This design was run with modified .lib files in place of the original ASAP7 PDK's. Gate delays, capacitances and power were changed (see the excerpt below), so these are not the results of the original ASAP7. The PDK's .lef, .gds and wire RC files are unchanged.

==> src/rtl/pipeline_issue_ctrl.sv <==
// Issue sequencer for the 8-bit pipelined processor: host FIFO, one issue or NOP per cycle,
// and an in-flight slot pipeline that tags each returning result with its opcode and sequence number.
module pipeline_issue_ctrl #(
    parameter int         DEPTH     = 4,
    parameter int         LAT       = 3,
    parameter logic [7:0] NOP_INSTR = 8'b11_000_000
) (
    input  logic       clk,
    input  logic       rst,
    input  logic [7:0] in_instr,
    input  logic       in_valid,
    output logic       in_ready,
    input  logic       hold,
    input  logic       flush,
    output logic [7:0] proc_instr,
    input  logic [7:0] proc_res,
    output logic [7:0] out_res,
    output logic [1:0] out_op,
    output logic [3:0] out_tag,
    output logic       out_valid,
    output logic       busy
);

    localparam int PW   = $clog2(DEPTH);
    localparam int PTRW = PW + 1;
    localparam int CW   = (LAT > 1) ? $clog2(LAT) : 1;

    typedef enum logic [1:0] {IDLE, RUN, DRAIN} state_t;

    state_t          r_state, w_state_next;
    logic [CW-1:0]   r_drain_cnt, w_drain_cnt_next;
    logic [7:0]      r_fifo [DEPTH];
    logic [PTRW-1:0] r_wr_ptr, r_rd_ptr, w_wr_ptr_next, w_rd_ptr_next;
    logic            w_empty, w_full, w_push, w_issue, w_empty_next, w_inflight_next;
    logic [7:0]      w_head;
    logic [3:0]      r_tag;
    logic            r_cur_valid;
    logic [1:0]      r_cur_op;
    logic [3:0]      r_cur_tag;
    logic [LAT-1:0]  r_slot_valid, w_slot_valid_next;
    logic [1:0]      r_slot_op  [LAT];
    logic [3:0]      r_slot_tag [LAT];

    // Extra pointer bit distinguishes full from empty when the indices match.
    assign w_empty       = (r_wr_ptr == r_rd_ptr);
    assign w_full        = (r_wr_ptr[PW] != r_rd_ptr[PW]) && (r_wr_ptr[PW-1:0] == r_rd_ptr[PW-1:0]);
    assign in_ready      = rst && !w_full && (r_state != DRAIN);
    assign w_push        = in_valid && in_ready && !flush;
    assign w_issue       = (r_state == RUN) && !hold && !flush && !w_empty;
    assign w_head        = r_fifo[r_rd_ptr[PW-1:0]];
    assign w_wr_ptr_next = r_wr_ptr + PTRW'(w_push);
    assign w_rd_ptr_next = r_rd_ptr + PTRW'(w_issue);
    assign w_empty_next  = (w_wr_ptr_next == w_rd_ptr_next);

    // r_cur tracks the word on proc_instr; r_slot[k] is that word k+1 cycles later.
    genvar gi;
    generate
        for (gi = 0; gi < LAT; gi++) begin : g_slot_next
            if (gi == 0) begin : g_first
                assign w_slot_valid_next[gi] = r_cur_valid;
            end else begin : g_rest
                assign w_slot_valid_next[gi] = r_slot_valid[gi-1];
            end
        end
    endgenerate

    assign w_inflight_next = w_issue || (|w_slot_valid_next);

    always_comb begin
        w_state_next     = r_state;
        w_drain_cnt_next = r_drain_cnt;
        if (flush) begin
            w_state_next     = DRAIN;
            w_drain_cnt_next = CW'(LAT - 1);
        end else begin
            case (r_state)
                IDLE:    if (w_push) w_state_next = RUN;
                RUN:     if (w_empty_next && !w_inflight_next) w_state_next = IDLE;
                DRAIN: begin
                    if (r_drain_cnt == '0) w_state_next = IDLE;
                    else                   w_drain_cnt_next = r_drain_cnt - CW'(1);
                end
                default: w_state_next = IDLE;
            endcase
        end
    end

    always_ff @(posedge clk) begin
        if (w_push) r_fifo[r_wr_ptr[PW-1:0]] <= in_instr;
    end

    always_ff @(posedge clk or negedge rst) begin
        if (!rst) begin
            r_state      <= IDLE;
            r_drain_cnt  <= '0;
            r_wr_ptr     <= '0;
            r_rd_ptr     <= '0;
            r_tag        <= '0;
            proc_instr   <= NOP_INSTR;
            r_cur_valid  <= 1'b0;
            r_cur_op     <= '0;
            r_cur_tag    <= '0;
            r_slot_valid <= '0;
            for (int i = 0; i < LAT; i++) begin
                r_slot_op[i]  <= '0;
                r_slot_tag[i] <= '0;
            end
        end else begin
            r_state     <= w_state_next;
            r_drain_cnt <= w_drain_cnt_next;
            if (flush) begin
                r_wr_ptr     <= '0;
                r_rd_ptr     <= '0;
                r_cur_valid  <= 1'b0;
                r_slot_valid <= '0;
            end else begin
                r_wr_ptr     <= w_wr_ptr_next;
                r_rd_ptr     <= w_rd_ptr_next;
                r_cur_valid  <= w_issue;
                r_slot_valid <= w_slot_valid_next;
            end
            proc_instr <= w_issue ? w_head : NOP_INSTR;
            if (w_issue) r_tag <= r_tag + 4'd1;
            r_cur_op      <= w_head[7:6];
            r_cur_tag     <= r_tag;
            r_slot_op[0]  <= r_cur_op;
            r_slot_tag[0] <= r_cur_tag;
            for (int i = 1; i < LAT; i++) begin
                r_slot_op[i]  <= r_slot_op[i-1];
                r_slot_tag[i] <= r_slot_tag[i-1];
            end
        end
    end

    assign out_valid = r_slot_valid[LAT-1];
    assign out_res   = out_valid ? proc_res : '0;
    assign out_op    = out_valid ? r_slot_op[LAT-1] : '0;
    assign out_tag   = out_valid ? r_slot_tag[LAT-1] : '0;
    assign busy      = !w_empty || r_cur_valid || (|r_slot_valid) || (r_state != IDLE);

endmodule
==> config.mk <==
export PLATFORM = asap7
export DESIGN_NAME = pipeline_issue_ctrl
export DESIGN_NICKNAME = d
export VERILOG_FILES = /design/src/rtl/pipeline_issue_ctrl.sv
export SDC_FILE = /design/constraint.sdc
export NUM_CORES = 1
export LEC_CHECK = 0
export ABC_AREA = 1
export BUFFER_PORTS_ARGS = -buffer_cell BUFx3_ASAP7_75t_R
export CORE_UTILIZATION = 50
export CORNER = WC
export CTS_BUF_LIST = BUFx4_ASAP7_75t_R BUFx8_ASAP7_75t_R BUFx16f_ASAP7_75t_R
export DETAILED_ROUTE_END_ITERATION = 10
export PLACE_DENSITY = 0.79
export SYNTH_ARGS = -nofsm -noshare
export SYNTH_HDL_FRONTEND = slang
export SYNTH_SLANG_ARGS = --single-unit
export WC_NLDM_LIB_FILES = /design/modified/asap7sc7p5t_AO_RVT_SS_nldm_211120.lib /design/modified/asap7sc7p5t_INVBUF_RVT_SS_nldm_220122.lib /design/modified/asap7sc7p5t_OA_RVT_SS_nldm_211120.lib /design/modified/asap7sc7p5t_SIMPLE_RVT_SS_nldm_211120.lib /design/modified/asap7sc7p5t_SEQ_RVT_SS_nldm_220123.lib
==> constraint.sdc <==
# times in ps, capacitances in fF
create_clock -name clk -period 890 [get_ports clk]
set_input_delay 44.5 -clock clk [delete_from_list [all_inputs] [get_ports clk]]
set_output_delay 44.5 -clock clk [all_outputs]
set_load 2 [all_outputs]
==> asap7_excerpts/config.mk <==
# Excerpt of asap7/config.mk
# A value set with ?= is a default, which the design's own settings replace.
export DONT_USE_CELLS          = *x1p*_ASAP7* *xp*_ASAP7*
export DONT_USE_CELLS          += SDF* ICG*
export MIN_ROUTING_LAYER       ?= M2
export MIN_CLK_ROUTING_LAYER   ?= M4
export MAX_ROUTING_LAYER       ?= M7
==> asap7_excerpts/tech.lef <==
# Excerpt of asap7/lef/asap7_tech_1x_201209.lef
LAYER M2
  TYPE ROUTING ;
  DIRECTION HORIZONTAL ;
  WIDTH 0.018 ;
  PITCH 0.045 0.036 ;
END M2
LAYER M3
  TYPE ROUTING ;
  DIRECTION VERTICAL ;
  PITCH 0.036 ;
  WIDTH 0.018 ;
END M3
LAYER M4
  TYPE ROUTING ;
  DIRECTION HORIZONTAL ;
  PITCH 0.048 ;
  WIDTH 0.024 ;
END M4
LAYER M5
  TYPE ROUTING ;
  DIRECTION VERTICAL ;
  PITCH 0.048 ;
  WIDTH 0.024 ;
END M5
LAYER M6
  TYPE ROUTING ;
  DIRECTION HORIZONTAL ;
  PITCH 0.064 ;
  WIDTH 0.032 ;
END M6
LAYER M7
  TYPE ROUTING ;
  DIRECTION VERTICAL ;
  PITCH 0.064 ;
  WIDTH 0.032 ;
  TYPE ROUTING ;
  DIRECTION VERTICAL ;
END M7
# Excerpt of asap7/lef/asap7sc7p5t_28_R_1x_220121a.lef
SITE asap7sc7p5t
  CLASS CORE ;
  SIZE 0.054 BY 0.270 ;
END asap7sc7p5t
==> asap7_excerpts/setRC.tcl <==
# Excerpt of asap7/setRC.tcl
# kohm/um and fF/um, for estimates until the routed wires are extracted.
set_layer_rc -layer M2 -resistance 4.62311E-02 -capacitance 1.84542E-01
set_layer_rc -layer M3 -resistance 3.63251E-02 -capacitance 1.53955E-01
set_layer_rc -layer M4 -resistance 2.03083E-02 -capacitance 1.89434E-01
set_layer_rc -layer M5 -resistance 1.93005E-02 -capacitance 1.71593E-01
set_layer_rc -layer M6 -resistance 1.18619E-02 -capacitance 1.76146E-01
set_layer_rc -layer M7 -resistance 1.25311E-02 -capacitance 1.47030E-01
set_wire_rc -signal -resistance 3.23151E-02 -capacitance 1.73323E-01
set_wire_rc -clock -resistance 5.13971E-02 -capacitance 1.44549E-01
==> asap7_excerpts/modified/cells.lib <==
/* modified .lib: these are not the original PDK's values */
/* Excerpt of the modified library that the flow read. It holds, for a selection of cell families,
   the type with the most total area after synthesis (run 1). It also covers part of the worst setup
   path after layout (run 1). Delay tables are given for some arcs of that path, cut to the rows and
   columns near its slews and loads. The other tables are samples, cut to their first index points.
   All files have the units and conditions of the first. Everything else is left out. */
/* /design/modified/asap7sc7p5t_AO_RVT_SS_nldm_211120.lib (modified) */
library (asap7sc7p5t_AO_RVT_SS_nldm_211120) {
  delay_model : table_lookup;
  capacitive_load_unit (1,ff);
  leakage_power_unit : "1pW";
  time_unit : "1ps";
  voltage_unit : "1V";
  nom_voltage : 0.63;
  lu_table_template (delay_template_7x7_x1) {
    variable_1 : input_net_transition;
    variable_2 : total_output_net_capacitance;
  }
  cell (AO21x1_ASAP7_75t_R) {
    area : 0.08748;
    leakage_power () {
      value : 909.475;
    }
    pin (Y) {
      direction : output;
      function : "(A1 * A2) + (B)";
    }
    pin (A1) {
      direction : input;
      capacitance : 0.483636;
    }
    pin (A2) {
      direction : input;
      capacitance : 0.496557;
    }
    pin (B) {
      direction : input;
      capacitance : 0.497393;
    }
  }
  cell (AO21x2_ASAP7_75t_R) {
    area : 0.10206;
    pin (Y) {
      direction : output;
      function : "(A1 * A2) + (B)";
      timing () {
        related_pin : "A2";
        timing_sense : positive_unate;
        timing_type : combinational;
        cell_rise (delay_template_7x7_x1) {
          index_1 ("160, 320");
          index_2 ("1.44, 2.88, 5.76");
          values ( \
            "81.4148, 88.9405, 102.452", \
            "104.582, 113.276, 127.03" \
          );
        }
      }
    }
    pin (A1) {
      direction : input;
      capacitance : 0.484056;
    }
    pin (A2) {
      direction : input;
      capacitance : 0.497905;
    }
    pin (B) {
      direction : input;
      capacitance : 0.498471;
    }
  }
}
/* /design/modified/asap7sc7p5t_INVBUF_RVT_SS_nldm_220122.lib (modified) */
library (asap7sc7p5t_INVBUF_RVT_SS_nldm_211120) {
  lu_table_template (delay_template_7x7_x1) {
    variable_1 : input_net_transition;
    variable_2 : total_output_net_capacitance;
  }
  cell (BUFx12f_ASAP7_75t_R) {
    area : 0.26244;
    leakage_power () {
      value : 7241.86;
    }
    pin (Y) {
      direction : output;
      function : "A";
      timing () {
        related_pin : "A";
        timing_sense : positive_unate;
        timing_type : combinational;
        cell_rise (delay_template_7x7_x1) {
          index_1 ("5, 10");
          index_2 ("5.76, 11.52, 23.04");
          values ( \
            "26.7752, 31.8153, 40.6993", \
            "29.2108, 34.2523, 43.131" \
          );
        }
      }
    }
    pin (A) {
      direction : input;
      capacitance : 2.13227;
    }
  }
  cell (INVx1_ASAP7_75t_R) {
    area : 0.04374;
    leakage_power () {
      value : 360.651;
    }
    pin (Y) {
      direction : output;
      function : "!A";
    }
    pin (A) {
      direction : input;
      capacitance : 0.700307;
    }
  }
  cell (INVx2_ASAP7_75t_R) {
    area : 0.05832;
    pin (Y) {
      direction : output;
      function : "!A";
      timing () {
        related_pin : "A";
        timing_sense : negative_unate;
        timing_type : combinational;
        cell_fall (delay_template_7x7_x1) {
          index_1 ("160, 320");
          index_2 ("5.76, 11.52, 23.04");
          values ( \
            "55.7093, 79.0994, 112.223", \
            "76.3583, 108.766, 155.75" \
          );
        }
      }
    }
    pin (A) {
      direction : input;
      capacitance : 1.34233;
    }
  }
}
/* /design/modified/asap7sc7p5t_OA_RVT_SS_nldm_211120.lib (modified) */
library (asap7sc7p5t_OA_RVT_SS_nldm_211120) {
  lu_table_template (delay_template_7x7_x1) {
    variable_1 : input_net_transition;
    variable_2 : total_output_net_capacitance;
  }
  cell (OA21x2_ASAP7_75t_R) {
    area : 0.10206;
    leakage_power () {
      value : 1297.75;
    }
    pin (Y) {
      direction : output;
      function : "(A1 * B) + (A2 * B)";
      timing () {
        related_pin : "A1";
        timing_sense : positive_unate;
        timing_type : combinational;
        cell_rise (delay_template_7x7_x1) {
          index_1 ("5, 10");
          index_2 ("1.44, 2.88, 5.76");
          values ( \
            "30.8012, 36.7195, 47.0491", \
            "32.363, 38.2894, 48.6224" \
          );
        }
      }
    }
    pin (A1) {
      direction : input;
      capacitance : 0.533525;
    }
    pin (A2) {
      direction : input;
      capacitance : 0.564641;
    }
    pin (B) {
      direction : input;
      capacitance : 0.552872;
    }
  }
}
/* /design/modified/asap7sc7p5t_SIMPLE_RVT_SS_nldm_211120.lib (modified) */
library (asap7sc7p5t_SIMPLE_RVT_SS_nldm_211120) {
  lu_table_template (delay_template_7x7_x1) {
    variable_1 : input_net_transition;
    variable_2 : total_output_net_capacitance;
  }
  power_lut_template (power_template_7x7_x1) {
    variable_1 : input_transition_time;
    variable_2 : total_output_net_capacitance;
  }
  cell (AND2x2_ASAP7_75t_R) {
    area : 0.08748;
    leakage_power () {
      value : 993.722;
    }
    pin (Y) {
      direction : output;
      function : "(A * B)";
    }
    pin (A) {
      direction : input;
      capacitance : 0.536995;
    }
    pin (B) {
      direction : input;
      capacitance : 0.588466;
    }
  }
  cell (AND3x1_ASAP7_75t_R) {
    area : 0.08748;
    pin (Y) {
      direction : output;
      function : "(A * B * C)";
      timing () {
        related_pin : "A";
        timing_sense : positive_unate;
        timing_type : combinational;
        cell_rise (delay_template_7x7_x1) {
          index_1 ("40, 80");
          index_2 ("11.52, 23.04");
          values ( \
            "122.344, 201.174", \
            "132.639, 211.492" \
          );
        }
      }
    }
    pin (A) {
      direction : input;
      capacitance : 0.658402;
    }
    pin (B) {
      direction : input;
      capacitance : 0.61336;
    }
    pin (C) {
      direction : input;
      capacitance : 0.612412;
    }
  }
  cell (NAND2x1_ASAP7_75t_R) {
    area : 0.08748;
    leakage_power () {
      value : 387.562;
    }
    pin (Y) {
      direction : output;
      function : "(!A) + (!B)";
      internal_power () {
        related_pin : "B";
        rise_power (power_template_7x7_x1) {
          index_1 ("5, 10");
          index_2 ("0.72, 1.44, 2.88");
          values ( \
            "0.201284, 0.20758, 0.21216", \
            "0.193018, 0.200901, 0.206361" \
          );
        }
      }
    }
    pin (A) {
      direction : input;
      capacitance : 0.758417;
    }
    pin (B) {
      direction : input;
      capacitance : 0.758044;
    }
  }
  cell (NAND2x2_ASAP7_75t_R) {
    area : 0.1458;
    pin (Y) {
      direction : output;
      function : "(!A) + (!B)";
      timing () {
        related_pin : "A";
        timing_sense : negative_unate;
        timing_type : combinational;
        cell_rise (delay_template_7x7_x1) {
          index_1 ("80, 160");
          index_2 ("1.44, 2.88");
          values ( \
            "36.1558, 43.7543", \
            "49.1824, 59.5327" \
          );
        }
      }
    }
    pin (A) {
      direction : input;
      capacitance : 1.4688;
    }
    pin (B) {
      direction : input;
      capacitance : 1.56698;
    }
  }
  cell (NOR2x1_ASAP7_75t_R) {
    area : 0.08748;
    leakage_power () {
      value : 730.366;
    }
    pin (Y) {
      direction : output;
      function : "(!A * !B)";
      internal_power () {
        related_pin : "B";
        rise_power (power_template_7x7_x1) {
          index_1 ("5, 10, 20");
          index_2 ("0.72, 1.44, 2.88");
          values ( \
            "0.241735, 0.245253, 0.247185", \
            "0.235254, 0.239474, 0.243004", \
            "0.230025, 0.233458, 0.238729" \
          );
        }
      }
    }
    pin (A) {
      direction : input;
      capacitance : 0.893195;
    }
    pin (B) {
      direction : input;
      capacitance : 0.907871;
    }
  }
  cell (NOR2x2_ASAP7_75t_R) {
    area : 0.1458;
    pin (Y) {
      direction : output;
      function : "(!A * !B)";
      timing () {
        related_pin : "B";
        timing_sense : negative_unate;
        timing_type : combinational;
        cell_rise (delay_template_7x7_x1) {
          index_1 ("20, 40");
          index_2 ("2.88, 5.76");
          values ( \
            "25.5616, 36.674", \
            "32.2214, 44.2024" \
          );
        }
      }
    }
    pin (A) {
      direction : input;
      capacitance : 1.71962;
    }
    pin (B) {
      direction : input;
      capacitance : 1.83086;
    }
  }
  cell (OR2x2_ASAP7_75t_R) {
    area : 0.08748;
    leakage_power () {
      value : 1049.92;
    }
    pin (Y) {
      direction : output;
      function : "(A) + (B)";
      timing () {
        related_pin : "A";
        timing_sense : positive_unate;
        timing_type : combinational;
        cell_rise (delay_template_7x7_x1) {
          index_1 ("5, 10");
          index_2 ("1.44, 2.88");
          values ( \
            "28.8901, 34.7666", \
            "30.9756, 36.8466" \
          );
        }
      }
    }
    pin (A) {
      direction : input;
      capacitance : 0.392618;
    }
    pin (B) {
      direction : input;
      capacitance : 0.404061;
    }
  }
  cell (TIEHIx1_ASAP7_75t_R) {
    area : 0.04374;
    leakage_power () {
      value : 0.609401;
    }
    pin (H) {
      direction : output;
      function : "1";
    }
  }
  cell (XOR2x2_ASAP7_75t_R) {
    area : 0.16038;
    leakage_power () {
      value : 1942;
    }
    pin (Y) {
      direction : output;
      function : "(A * !B) + (!A * B)";
      timing () {
        related_pin : "A";
        timing_sense : positive_unate;
        timing_type : combinational;
        when : "!B";
        cell_rise (delay_template_7x7_x1) {
          index_1 ("5, 10");
          index_2 ("1.44, 2.88, 5.76");
          values ( \
            "36.6082, 43.3746, 55.0331", \
            "38.2224, 44.9743, 56.6246" \
          );
        }
      }
    }
    pin (A) {
      direction : input;
      capacitance : 1.02518;
    }
    pin (B) {
      direction : input;
      capacitance : 1.0904;
    }
  }
}
/* /design/modified/asap7sc7p5t_SEQ_RVT_SS_nldm_220123.lib (modified) */
library (asap7sc7p5t_SEQ_RVT_SS_nldm_220123) {
  lu_table_template (delay_template_7x7) {
    variable_1 : input_net_transition;
    variable_2 : total_output_net_capacitance;
  }
  power_lut_template (passive_power_template_7x1) {
    variable_1 : input_transition_time;
  }
  cell (DFFASRHQNx1_ASAP7_75t_R) {
    area : 0.37908;
    leakage_power () {
      value : 2522.77;
    }
    pin (QN) {
      direction : output;
      function : "IQN";
      timing () {
        related_pin : "CLK";
        timing_sense : non_unate;
        timing_type : rising_edge;
        cell_rise (delay_template_7x7) {
          index_1 ("20, 40, 80");
          index_2 ("5.76, 11.52");
          values ( \
            "174.887, 229.195", \
            "184.584, 238.98", \
            "199.847, 254.229" \
          );
        }
      }
    }
    pin (CLK) {
      direction : input;
      capacitance : 0.347186;
      internal_power () {
        when : "(!D * !RESETN * !SETN * !QN)";
        rise_power (passive_power_template_7x1) {
          index_1 ("5, 10");
          values ( \
            "0.212268, 0.210696" \
          );
        }
      }
    }
    pin (D) {
      direction : input;
      capacitance : 0.422249;
    }
    pin (RESETN) {
      direction : input;
      capacitance : 0.56322;
    }
    pin (SETN) {
      direction : input;
      capacitance : 0.821128;
    }
    ff (IQN,IQNN) {
      clear : "!SETN";
      clocked_on : "CLK";
      next_state : "!D";
      preset : "!RESETN";
    }
  }
}
(results with the modified .lib)
# Word-level counts from Yosys, hierarchy flattened
# Memories as Yosys holds them, arrays and structs flattened.
# Cells that the tools add are included.
[totals]
ramBits = 32
memories = 1
input_bits = 21
output_inout_bits = 25
reg_bits = 50
elab_cells = 76
[memory_table]
columns = ["memory", "words", "width", "read_ports", "rd_ports_with_merged_regs", "write_ports", "line", "source"]
rows = [
  ["r_fifo", 4, 8, 1, 0, 1, "32", "logic [7:0] r_fifo [DEPTH];"],
]
[classes]
n_eq_ne = 11
addsub = 4
reduce_logical = 26
mux = 18
[ops]
columns = ["op", "count"]
rows = [
  ["$mux W2", 8],
  ["$mux W8", 2],
  ["$logic_and A1 B1 Y1", 9],
  ["$mux W3", 3],
  ["$add A3 B1 Y3", 2],
  ["$eq A3 B3 Y1", 2],
  ["$ne A3 B3 Y1 const B", 2],
  ["$pmux W2 S3", 1],
  ["$reduce_or A3 Y1", 2],
  ["$logic_not A1 Y1", 5],
  ["$add A4 B1 Y4 const B", 1],
  ["$logic_not A2 Y1", 2],
  ["$logic_or A1 B1 Y1", 4],
  ["$mux W4", 1],
  ["$ne A2 B2 Y1 const B", 2],
  ["$reduce_bool A2 Y1", 2],
  ["$mux W1", 3],
  ["$ne A3 B2 Y1 const B", 1],
  ["$reduce_and A3 Y1", 1],
  ["$eq A2 B1 Y1 const B", 1],
  ["$eq A2 B2 Y1", 1],
  ["$eq A2 B2 Y1 const B", 1],
  ["$reduce_and A2 Y1", 1],
  ["$sub A2 B1 Y2 const B", 1],
  ["$ne A1 B1 Y1", 1],
]

# Depth between registers and ports, before layout
# Gate-level depths: netlist (run 1).
[depth]
ltp_word = 13
ltp_mapped = 15
mapped_depth_nobuf = 14

# Least setup slack after synthesis (run 1)
# OpenSTA, ideal clock, no wires.
[synth_path]
path_type = "reg2reg"
from = "reg r_wr_ptr[0]"
to = "reg r_state[0]"
stages_incl_launch_ff = 15
synth_period_minus_slack_ps = 554.4
setup_ps = 52.6
arrival_ps = 501.8
path_buffers = 1
required_time_ps = 837.4
setup_slack_ps = 335.6
path_cell_list = "DFFASRHQNx1 -> BUFx12f -> INVx4 -> NAND2x2 -> NAND2x2 -> NAND3x1 -> NAND2x1 -> NAND2x1 -> NAND2x1 -> INVx1 -> NAND3x1 -> AOI21x1 -> NAND2x1 -> OAI21x1 -> OAI21x1"
[synth_between]
elab_chain_cells = 12
elab_cells_between_ends = 19
cone_classes = "2 x add/sub; 5 x eq/ne; 12 x reduce/logical"
[synth_rtl]
columns = ["element", "line", "source"]
rows = [
  ["start, declared", "33", "logic [PTRW-1:0] r_wr_ptr, r_rd_ptr, w_wr_ptr_next, w_rd_ptr_next;"],
  ["start signal, assigned", "117", "r_wr_ptr <= w_wr_ptr_next;"],
  ["$eq A2 B2 Y1", "46", "assign w_full = (r_wr_ptr[PW] != r_rd_ptr[PW]) && (r_wr_ptr[PW-1:0] == r_rd_ptr[PW-1:0]);"],
  ["$logic_and A1 B1 Y1", "46", ""],
  ["$logic_not A1 Y1", "47", "assign in_ready = rst && !w_full && (r_state != DRAIN);"],
  ["$logic_and A1 B1 Y1 (2 in series)", "47", ""],
  ["$logic_and A1 B1 Y1 (2 in series)", "48", "assign w_push = in_valid && in_ready && !flush;"],
  ["$add A3 B1 Y3", "51", "assign w_wr_ptr_next = r_wr_ptr + PTRW'(w_push);"],
  ["$eq A3 B3 Y1", "53", "assign w_empty_next = (w_wr_ptr_next == w_rd_ptr_next);"],
  ["$logic_and A1 B1 Y1", "78", "RUN: if (w_empty_next && !w_inflight_next) w_state_next = IDLE;"],
  ["$ne A3 B2 Y1 (no source line)", "--", ""],
  ["$reduce_and A3 Y1 (no source line) *", "--", ""],
  ["end signal, assigned", "109", "r_state <= w_state_next;"],
  ["end, declared", "30", "state_t r_state, w_state_next;"],
]
# Every way passes the cells marked *; elsewhere a longest branch is shown, timed or not.
# A chain may end at the register's enable or synchronous reset.

# Worst setup path after layout (run 1)
[layout_path]
from = "reg r_rd_ptr[1]"
to = "mem r_fifo[2][6]"
[layout_between]
elab_chain_cells = 9
[layout_rtl]
columns = ["element", "line", "source"]
rows = [
  ["start, declared", "33", ""],
  ["start signal, assigned", "118", "r_rd_ptr <= w_rd_ptr_next;"],
  ["$eq A2 B2 Y1", "46", ""],
  ["$logic_and A1 B1 Y1", "46", ""],
  ["$logic_not A1 Y1", "47", ""],
  ["$logic_and A1 B1 Y1 (2 in series)", "47", ""],
  ["$logic_and A1 B1 Y1 (2 in series)", "48", ""],
  ["$mux W1", "89", "if (w_push) r_fifo[r_wr_ptr[PW-1:0]] <= in_instr;"],
  ["$mux W1 (implied by the code)", "89", ""],
  ["end, declared", "32", ""],
]
# Every way passes these cells.

# Use of the excerpt's cells after synthesis (run 1)
[synth_cells_by_type]
columns = ["lib_cell", "count", "area_um2"]
rows = [
  ["DFFASRHQNx1", 50, 18.954],
  ["NAND2x1", 60, 5.249],
  ["NOR2x1", 33, 2.887],
  ["INVx1", 54, 2.362],
  ["AO21x1", 20, 1.750],
  ["OA21x2", 17, 1.735],
  ["AND2x2", 15, 1.312],
  ["XOR2x2", 7, 1.123],
  ["BUFx12f", 4, 1.050],
  ["NAND2x2", 5, 0.729],
  ["AO21x2", 4, 0.408],
  ["NOR2x2", 2, 0.292],
  ["AND3x1", 3, 0.262],
  ["OR2x2", 3, 0.262],
  ["INVx2", 3, 0.175],
  ["TIEHIx1", 1, 0.044],
  ["types not in the excerpt (16)", 93, 17.277],
  ["all cells", 374, 55.871],
]

# Slew, load and delay along the final worst setup path (run 1)
# Extracted parasitics: loads include the wires, and delays are computed at the effective capacitance, not at the whole load.
[layout_path_start]
path_type = "reg2reg"
launch_clock_arrival_ps = 119.6
[layout_path_arcs]
columns = ["lib_cell", "arc", "edge_in_out", "input_wire_delay_ps", "in_slew_ps", "load_cap_fF", "cell_delay_ps", "t_out_ps"]
rows = [
  ["DFFASRHQNx1", "CLK->QN", "rise->rise", 0.0, 44.2, 7.75, 204.5, 324.1],
  ["INVx2", "A->Y", "rise->fall", 0.9, 185.1, 8.72, 70.9, 395.8],
  ["NAND2x2", "A->Y", "fall->rise", 0.6, 86.9, 1.72, 38.8, 435.2],
  ["NAND2x2", "B->Y", "rise->fall", 0.2, 40.8, 3.88, 25.6, 461.0],
  ["NAND3x2", "A->Y", "fall->rise", 0.2, 30.9, 2.17, 25.9, 487.0],
  ["NAND3x2", "A->Y", "rise->fall", 0.1, 35.7, 4.18, 25.1, 512.3],
  ["NOR2x2", "B->Y", "fall->rise", 0.5, 32.2, 3.72, 32.9, 545.6],
  ["AND3x1", "A->Y", "rise->rise", 0.2, 50.8, 13.56, 137.6, 683.5],
  ["AO21x2", "A2->Y", "rise->rise", 2.9, 225.4, 0.52, 85.8, 772.2],
]
[layout_capture]
arrival_ps = 772.2
required_time_ps = 982.9
setup_slack_ps = 210.6

(results with the modified .lib)
==> impl_results.md, run 1 <==
- Setup TNS: 0 ps
- Gr ovfl total: 0
- ANT cells: 0
- Leak pwr: 0.406 uW
- Final hold vios: 5
- Max-cap violation count: 0
- CP max stage delay: 205 ps
- Row cnt: 38
- Fin crit share: 0.763
- Sink Count: 82
- GPL Wtd Cong: 0.507
- Syn avg cell area: 0.149 sq um
- Via count: 3236
- Crit path max-delay family: simple AND/OR/NAND/NOR gates
- Post-DP HPWL: 611 microns
- Maximum VDD drop: 1.33 mV
- Slew headroom: 0.265
- Required @ worst endpoint: 983 ps
- FMAX: 1470 MHz
- Critical Path Source Type: flop
- First-pass GRT wire length: 1430 microns
- RSZ-0062 raised after global routing: false
- Buffers plus inverters on the worst setup path: 1
- Yosys warning count: 1
- Pwr per Cell Area: 2830 nW/um^2
- Largest net degree at the start of global routing: 51
- Crit-path max FO: 16
- Input/output buffers: 45
- Final design utilization: 0.599
- Crit-path cells: INVx2, NAND2x2, NAND2x2, NAND3x2, NAND3x2, NOR2x2, AND3x1, AO21x2
- Drt first-iter violations: 62
- Gate count of the mapped netlist: 374
- Die area: 158 sq um
- Main synth FF type: DFFASRHQNx1
- Worst EP arrival: 772 ps
- Worst Max-Slew Pin Slew: 235 ps
- Status: complete, but fails checks
- Final setup margin: 211 ps
- Die width: 12.6 microns
- DP Worst Slack: 219 ps
- Final setup viols: 0
- Critical path type: flop to flop
- Htree depth: 3
- Crit end category: flop
- Fin crit period: 679 ps
- Insertion delay to the later sink of the worst-skew pair: 123 ps
- Synth unique cells: 32
- Post-route DRC: 0
- Slew Limit Fails: 0
- Yosys reg bits: 82
- R2r startpoint: r_rd_ptr[1]$_DFF_PN0_
- Design Power: 183 uW
- Wirelength, routed: 828 microns
- Vias in the first global route: 3122
- GR Util All Layers: 0.0675
- R2R depth: 8
- Min-delay worst type: input port to async pin
- Ys async rst share: 0.610
- WHS: -1.42 ps
- Die height: 12.6 microns
- CTS tree: built
- Wire per inst: 1.47 microns
- Clk pin slew, worst setup/hold paths: 51 ps
- CORE AREA: 108 sq um
- Share of the yosys chip area belonging to registers: 0.506
- Share of cells above drive strength 1: 0.307
- Commonest non-fill, non-tap cell in the layout: NAND2x1
- TritonCTS Buffers: 9
- WP depth: 8
- Initial core utilization: 0.517
- Violated checks: negative hold slack
- DRT antenna net count: 0
- Max clock buf depth: 2
- Area added between synthesis and finish: 15.8%
- IO Pins: 46
- Most frequent cells in the layout: 60 x NAND2x1, 54 x INVx1, 50 x DFFASRHQNx1, 50 x TIEHIx1, 47 x BUFx3
- Root Buffer: BUFx4
- Vias per cell: 5.76
- Post_cts resized: 0
- CP Launch Point: r_rd_ptr[1]$_DFF_PN0_
- Post-Syn Area: 55.9 sq um
- Drt first pass iters: 3
- Slowest cell on crit path: DFFASRHQNx1
- Final #Nets: 502
- Clk_skew: 8.29 ps
==> final cells by class <==
class,count,area (sq um)
fill,535,43.3
sequential,82,28.3
multi-input combinational,210,22.0
timing repair buffer,68,5.64
inverter,60,2.86
tap,76,2.22
tie,50,2.19
clock buffer,9,0.919
clock inverter,7,0.627
==> synthesized netlist by cell type (5+ instances only) <==
| cell type | count | area (sq um) |
|---|---|---|
| INVx1 | 54 | 2.36 |
| OA21x2 | 17 | 1.74 |
| NAND3x1 | 10 | 1.60 |
| BUFx6f | 6 | 0.875 |
| NAND2x1 | 60 | 5.25 |
| AO32x1 | 8 | 0.933 |
| XOR2x2 | 7 | 1.12 |
| AO21x1 | 20 | 1.75 |
| DFFHQNx1 | 32 | 9.33 |
| NAND2x2 | 5 | 0.729 |
| NOR2x1 | 33 | 2.89 |
| DFFASRHQNx1 | 50 | 19.0 |
| AND2x2 | 15 | 1.31 |
| BUFx2 | 11 | 0.802 |
| OAI21x1 | 8 | 0.933 |
==> registers in the layout (all words and copies together) (netlist names), 4 cells and up <==
signal	flops
r_fifo	32
r_slot_tag	12
proc_instr	8
r_slot_op	6
r_cur_tag	4
r_tag	4
==> power breakdown <==
| group | leakage, uW | switching, uW | total [uW] | internal (uW) |
|---|---|---|---|---|
| sequential | 0.137 | 6.28 | 95.4 | 88.9 |
| clock | 0.0147 | 29.2 | 49.6 | 20.4 |
| combinational | 0.254 | 16.2 | 38.0 | 21.5 |
| total | 0.406 | 51.7 | 183 | 131 |
==> layer usage <==
layer	vias to the layer above	global-route usage	share of wire	routed length, microns
M7	-	0	0	0
M6	0	0	0	0
M5	0	0.0168	0.017	14
M4	18	0.0232	0.076	63
M3	135	0.132	0.48	400
M2	1776	0.159	0.42	350
M1	1307	-	-	-
==> final timing paths <==
kind / end / slack, ps
min in group clk: proc_instr[7]$_DFF_PN1_ / 16
setup / recovery: r_fifo[2][6]$_DFFE_PP_ / 211
setup reg to reg: r_fifo[2][6]$_DFFE_PP_ / 211
hold / removal: r_slot_tag[1]$_DFF_PN0_ / -1
hold reg to reg: r_slot_tag[0]$_DFF_PN0_ / 85
max in group asynchronous: proc_instr[6]$_DFF_PN1_ / 749
==> worst min-delay path, cell delays in order <==
cell and delay [ps]:
BUFx2 24, BUFx3 30, BUFx3 109
==> stage by stage <==
step                      hold slack, ps  std cells  area (sq um)
after floorplan                    -15.5        423          58.0
after global placement              91.8        525          61.6
after detailed placement            92.7        525          61.6
after CTS                           3.59        562          64.7
after global routing                5.21        562          64.7
final                              -1.42        562          64.7
==> timing repair <==
item                                   4_1_cts  5_1_grt
endpoints found under the hold margin       87        0
hold buffers                                21        0
setup buffers                                0        0
setup endpoints to repair                    0        0
==> kinds of logic after synthesis <==
kind of cell / count (synthesis) / synth area share
buf+inv: 81 / 0.0999
xor+xnor: 8 / 0.0230
compound gates: 62 / 0.114
simple gates: 140 / 0.256
other cells: 1 / 0.000783
flops: 82 / 0.506
No activity file was read; power rests on OpenSTA's default activity.
==> run 2: changes to the inputs <==
- PLACE_DENSITY: 0.79 -> 0.82
- clock period: 890 -> 590 ps (I/O delays scaled with it)
(results with the modified .lib)
==> run 2 against run 1 <==
  * Core utilization rose by 1.2 points
  * Critical path type is now flop to output port
  * Critical endpoint is now busy
  * Global-route usage barely moved
  * Critical path depth fell by 5
  * The flow now finishes without violations
  * Die area is the same
==> impl_results.md, run 2 (synthesis gave the netlist of run 1 again) <==
- Net Sw Power: 71.2 uW (+38%)
- Drt first-iter violations: 49 (-21%)
- Setup TNS: 0 ps (unchanged)
- Flop pwr share: 0.520 (about the same)
- Max clock buf depth: 2 (unchanged)
- Wirelength, routed: 845 microns (+2.1%)
- Post-route DRC: 0 (unchanged)
- Largest net degree at the start of global routing: 51 (unchanged)
- Final #Nets: 516 (+2.8%)
- Design Power: 276 uW (+51%)
- First-pass GRT wire length: 1440 microns (+0.56%)
- Max-cap violation count: 0 (unchanged)
- Die width: 12.6 microns (unchanged)
- Combinational share of power: 0.214 (+0.006)
- Slew headroom: 0.241 (-0.0241)
- Final hold vios: 0 (-5)
- Die height: 12.6 microns (unchanged)
- Critical path type: flop to output port
- Status: completed
- GPL Wtd Cong: 0.572 (+13%)
- Final setup viols: 0 (unchanged)
- Slowest cell on crit path: DFFASRHQNx1
- Max reg flops: 32 (unchanged)
- Crit end category: output port
- Area added between synthesis and finish: 18.1%
- FMAX: 1780 MHz
- Fin crit period: 561 ps
- IO Pins: 46 (unchanged)
- DRT antenna net count: 0 (unchanged)
- Clk_skew: 7.70 ps (-0.583 ps)
- Leak pwr: 0.433 uW (+6.6%)
- CP max stage delay: 193 ps (-11 ps)
- Wire per inst: 1.47 microns (-0.43%)
- Internal: 204 uW (+56%)
- Htree depth: 3 (unchanged)
- Root Buffer: BUFx4
- Required @ worst endpoint: 561 ps (-422 ps)
- Routed wl M4: 63 microns (unchanged)
- DRT M2 WL: 342 microns (-2.3%)
- Worst EP arrival: 532 ps (-240 ps)
- DP Worst Slack: 23.8 ps (-196 ps)
- ANT cells: 0 (unchanged)
- Die area: 158 sq um (unchanged)
- Final design utilization: 0.611 (+0.0119)
- Min-delay worst type: input port to flop
- Final Cell Area: 66.0 sq um (+2.0%)
- Placement-stage cell area: 62.8 sq um (+1.9%)
- Clk pin slew, worst setup/hold paths: 43 ps (-8 ps)
- M3 Routed Length: 417 microns (+4.3%)
- TritonCTS Buffers: 9 (unchanged)
- Row cnt: 38 (unchanged)
- Fillers: 516 (-3.6%)
- CTS tree: built
- Vias per cell: 5.76 (about the same)
- Gr ovfl total: 0 (unchanged)
- Post-DP HPWL: 612 microns (+0.11%)
- Drt first pass iters: 3 (unchanged)
- Fin crit share: 0.952
- Crit-path max FO: 10 (-6)
- Insertion delay to the later sink of the worst-skew pair: 118 ps (-4 ps)
- CORE AREA: 108 sq um (unchanged)
- Maximum VDD drop: 1.98 mV (+49%)
- Clock share of power: 0.266 (-0.005)
- RSZ-0062 raised after global routing: false
- Input/output buffers: 45 (unchanged)
- Share of cells above drive strength 1: 0.326 (+0.0194)
- Vias in the first global route: 3172 (+1.6%)
- Slew Limit Fails: 0 (unchanged)
- Via count: 3318 (+2.5%)
- Post_cts resized: 0 (unchanged)
- Pwr per Cell Area: 4180 nW/um^2 (+48%)
- Commonest non-fill, non-tap cell in the layout: NAND2x1
- Sw Share: 0.258 (-0.0242)
- Crit-path cells: INVx1, OR5x1, BUFx3
- Initial core utilization: 0.517 (unchanged)
- GR Util All Layers: 0.0680 (+0.000433)
- Final setup margin: 28.6 ps (-182 ps)
- Sink Count: 82 (unchanged)
- Critical Path Source Type: flop
- Most frequent cells in the layout: 60 x NAND2x1, 58 x BUFx3, 54 x INVx1, 50 x DFFASRHQNx1, 50 x TIEHIx1
- Worst Max-Slew Pin Slew: 243 ps (+7.72 ps)
-- run 2: changes by cell type in the layout (fill, tap and decap cells not counted), sizes merged --
cell  change
BUF      +17
INV       -3
-- run 2: repair_timing --
item                       CTS  global route
setup endpoints to repair    0             1
hold buffers                22             0
setup buffers                0             1
hold endpoints to repair    87             0
-- run 2: metrics by stage --
step	hold slack, ps	cells
2_1_floorplan	-30.5	423
3_3_place_gp	76.8	537
3_5_place_dp	76.9	537
4_1_cts	9.08	575
5_1_grt	5.06	576
6_report	12.2	576
-- run 2: final cells by class --
| type | instances | area, sq um | share of cell area |
|---|---|---|---|
| Sequential cell | 82 | 28.3 | 0.429 |
| Multi-Input combinational cell | 210 | 22.0 | 0.333 |
| Timing Repair Buffer | 82 | 6.97 | 0.106 |
| Inverter | 60 | 2.86 | 0.0433 |
| Tap cell | 76 | 2.22 | 0.0336 |
| Tie cell | 50 | 2.19 | 0.0331 |
| Clock buffer | 12 | 1.22 | 0.0186 |
| Clock inverter | 4 | 0.277 | 0.00420 |
-- run 2: worst paths after layout --
kind                                                start                      end  slack, ps  depth (start not counted)
worst min-delay path                          in_instr[4]   r_fifo[1][4]$_DFFE_PP_         12                          4
worst max-delay path            r_slot_valid[2]$_DFF_PN0_                     busy         29                          3
max in group asynchronous                             rst  proc_instr[6]$_DFF_PN1_        421                          4
min in group asynchronous                             rst    r_rd_ptr[2]$_DFF_PN0_         15                          4
worst max register to register      r_wr_ptr[0]$_DFF_PN0_   r_state[0]$_DFFE_PN0P_         31                         11
worst min register to register      r_cur_op[0]$_DFF_PN0_   r_slot_op[4]$_DFF_PN0_         83                          1
-- run 2: power groups by stage --
stage / sequential [uW] / clock (uW) / combinational, uW
4_1_cts: 143 / 74.4 / 59.1
3_5_place_dp: 148 / 0 / 56.4
6_report: 143 / 73.5 / 59.0
2_1_floorplan: 147 / 0 / 48.8
3_3_place_gp: 147 / 0 / 55.6
5_1_grt: 144 / 78.5 / 62.6
-- run 2: worst max-delay path, delay by kind of cell, from the launching register on --
kind	cells	cell delay (ps)
and+or+nand+nor	1	91
DFF	1	193
buffers and inverters	2	130
-- run 2: metal layers --
layer / vias up / global-route usage / share of wire
M7: - / 0 / 0
M6: 0 / 0 / 0
M5: 0 / 0.0224 / 0.025
M4: 20 / 0.0185 / 0.075
M3: 161 / 0.136 / 0.49
M2: 1802 / 0.156 / 0.40
M1: 1335 / - / -
==> run 3: changes to the inputs <==
- CORE_ASPECT_RATIO: default -> 1.2
- PLACE_DENSITY: 0.82 -> 0.74
(results with the modified .lib)
==> run 3 against run 2 <==
  * Power up 0.57%
  * Cell count up 2.3%
  * Worst setup slack worse by 8.3 ps
  * Sequential power about the same
  * Combinational power about the same
  * Non-clock buffer count up 6
  * Die area up 0.11%
  * Design area up 1.5%
  * Flip-flop and latch count unchanged
  * Critical endpoint unchanged
==> impl_results.md, run 3 (synthesis gave the netlist of run 1 again) <==
- Crit end category: output port
- GR Util All Layers: 0.0710 (+0.00301)
- Critical Path Most Common Cell: NAND2x2
- CP Launch Point: r_rd_ptr[0]$_DFF_PN0_
- Insertion delay to the later sink of the worst-skew pair: 122 ps (+3 ps)
- Min-delay worst type: input port to flop
- Vias in the first global route: 3230 (+1.8%)
- CORE AREA: 109 sq um (+0.89%)
- ANT cells: 0 (unchanged)
- Final setup viols: 0 (unchanged)
- Die height: 13.6 microns (+8.0%)
- Pwr per Cell Area: 4140 nW/um^2 (-0.90%)
- Post-route DRC: 0 (unchanged)
- Final hold vios: 0 (unchanged)
- Final Cell Area: 67.0 sq um (+1.5%)
- CTS tree: built
- Die area: 158 sq um (+0.11%)
- Internal: 204 uW (+0.17%)
- R2r startpoint: r_state[1]$_DFFE_PN0P_
- Wire per inst: 1.46 microns (-0.82%)
- Sink Count: 82 (unchanged)
- Final #Nets: 522 (+1.2%)
- Most frequent cells in the layout: 64 x BUFx3, 60 x NAND2x1, 54 x INVx1, 50 x DFFASRHQNx1, 50 x TIEHIx1
- Area added between synthesis and finish: 19.8%
- Clk_skew: 9.72 ps (+2.01 ps)
- WHS Path Cells: 4 (unchanged)
- Setup TNS: 0 ps (unchanged)
- Worst Max-Slew Pin Slew: 244 ps (+1.07 ps)
- Max clock buf depth: 2 (unchanged)
- Initial core utilization: 0.513 (-0.00456)
- Required @ worst endpoint: 561 ps (about the same)
- Sw Share: 0.261 (+0.00292)
- Drt first-iter violations: 62 (+27%)
- CP max stage delay: 152 ps (-41 ps)
- Wirelength, routed: 857 microns (+1.4%)
- Clk pin slew, worst setup/hold paths: 47 ps (+4 ps)
- Net Sw Power: 72.4 uW (+1.7%)
- DRT antenna net count: 0 (unchanged)
- Die width: 11.6 microns (-7.3%)
- Vias per cell: 5.70 (-1.1%)
- FMAX: 1760 MHz (-1.5%)
- Final setup margin: 20.3 ps (-8.27 ps)
- Clock share of power: 0.271 (+0.005)
- Fin crit period: 570 ps (+8.27 ps)
- Root Buffer: BUFx4
- Max-cap violation count: 0 (unchanged)
- Slew headroom: 0.237 (-0.00335)
- Min-delay src: in_instr[7]
- Crit-path max FO: 4 (-6)
- First-pass GRT wire length: 1460 microns (+0.97%)
- Drt first pass iters: 3 (unchanged)
- TritonCTS Buffers: 9 (unchanged)
- Placement-stage cell area: 63.3 sq um (+0.79%)
- Critical path type: flop to output port
- Flop pwr share: 0.515 (-0.005)
- Fillers: 588 (+14%)
- Input/output buffers: 45 (unchanged)
- Critical Path Source Type: flop
- GPL Wtd Cong: 0.546 (-4.6%)
- Final design utilization: 0.614 (+0.00357)
- Slowest cell on crit path: DFFASRHQNx1
- Combinational share of power: 0.214 (about the same)
- Commonest non-fill, non-tap cell in the layout: BUFx3
- Status: completed
- Leak pwr: 0.445 uW (+2.8%)
- Worst EP arrival: 540 ps (+8 ps)
- Htree depth: 3 (unchanged)
- Crit-path cells: BUFx6f, INVx8, NAND2x2, NAND2x2, NAND3x2, OR5x1, BUFx3
- WHS: 9.11 ps (-3.13 ps)
- Fin crit share: 0.966 (+0.0140)
- RSZ-0062 raised after global routing: false
- Post-DP HPWL: 613 microns (+0.15%)
- Slew Limit Fails: 0 (unchanged)
- Row cnt: 42 (+11%)
- DP Worst Slack: 19.1 ps (-4.71 ps)
- R2R depth: 11 (unchanged)
- Max reg flops: 32 (unchanged)
- IO Pins: 46 (unchanged)
- Share of cells above drive strength 1: 0.335 (+0.00865)
- Gr ovfl total: 0 (unchanged)
- Maximum VDD drop: 2.05 mV (+3.5%)
- Via count: 3356 (+1.1%)
- Largest net degree at the start of global routing: 51 (unchanged)
-- run 3: worst max-delay path, delay by kind of cell (launching register included) --
family                 cells  cell delay (ps)
buffers and inverters      3              124
and+or+nand+nor            4              143
DFF                        1              152
-- run 3: power groups by stage --
| stage | Sequential (uW) | Combinational (uW) | Clock [uW] |
|---|---|---|---|
| after CTS | 143 | 58.7 | 75.4 |
| final | 143 | 59.3 | 75.1 |
| after global routing | 144 | 62.8 | 79.4 |
| after detailed placement | 147 | 56.4 | 0 |
| after global placement | 147 | 55.9 | 0 |
| after floorplan | 147 | 48.8 | 0 |
-- run 3: stage by stage --
step	total power, uW	std cells
after global placement	203	548
after global routing	286	589
after floorplan	195	423
after detailed placement	204	548
final	277	589
after CTS	277	583
-- run 3: cell type report --
class,instances,area (sq um),share of cell area
Sequential cell,82,28.3,0.422
Clock inverter,4,0.306,0.00457
Tap cell,84,2.45,0.0366
Multi-Input combinational cell,210,22.1,0.330
Timing Repair Buffer,88,7.57,0.113
Tie cell,50,2.19,0.0327
Clock buffer,11,1.20,0.0179
Inverter,60,2.87,0.0429
-- run 3: layer usage --
metal / wire (microns) / vias to the layer above / part of all wire / global-route usage
M7: 0 / - / 0 / 0
M6: 0 / 0 / 0 / 0
M5: 25 / 0 / 0.029 / 0.0262
M4: 70 / 23 / 0.082 / 0.0208
M3: 442 / 156 / 0.52 / 0.150
M2: 318 / 1832 / 0.37 / 0.149
M1: - / 1345 / - / -
-- run 3: path summary, 6_finish.rpt --
check                                        endpoint  slack, ps
setup reg to reg               r_state[0]$_DFFE_PN0P_         26
setup / recovery                                 busy         20
min in group asynchronous  r_drain_cnt[1]$_DFFE_PN0P_         12
hold reg to reg               r_slot_tag[8]$_DFF_PN0_         88
max in group asynchronous     proc_instr[6]$_DFF_PN1_        422
hold / removal                 r_fifo[3][7]$_DFFE_PP_          9
-- run 3: what timing repair did --
| item | 4_1_cts | 5_1_grt |
|---|---|---|
| resized for setup | 0 | 3 |
| hold buffers | 20 | 1 |
| setup buffers | 0 | 5 |
| setup endpoints to repair | 0 | 20 |
| endpoints found under the hold margin | 86 | 1 |
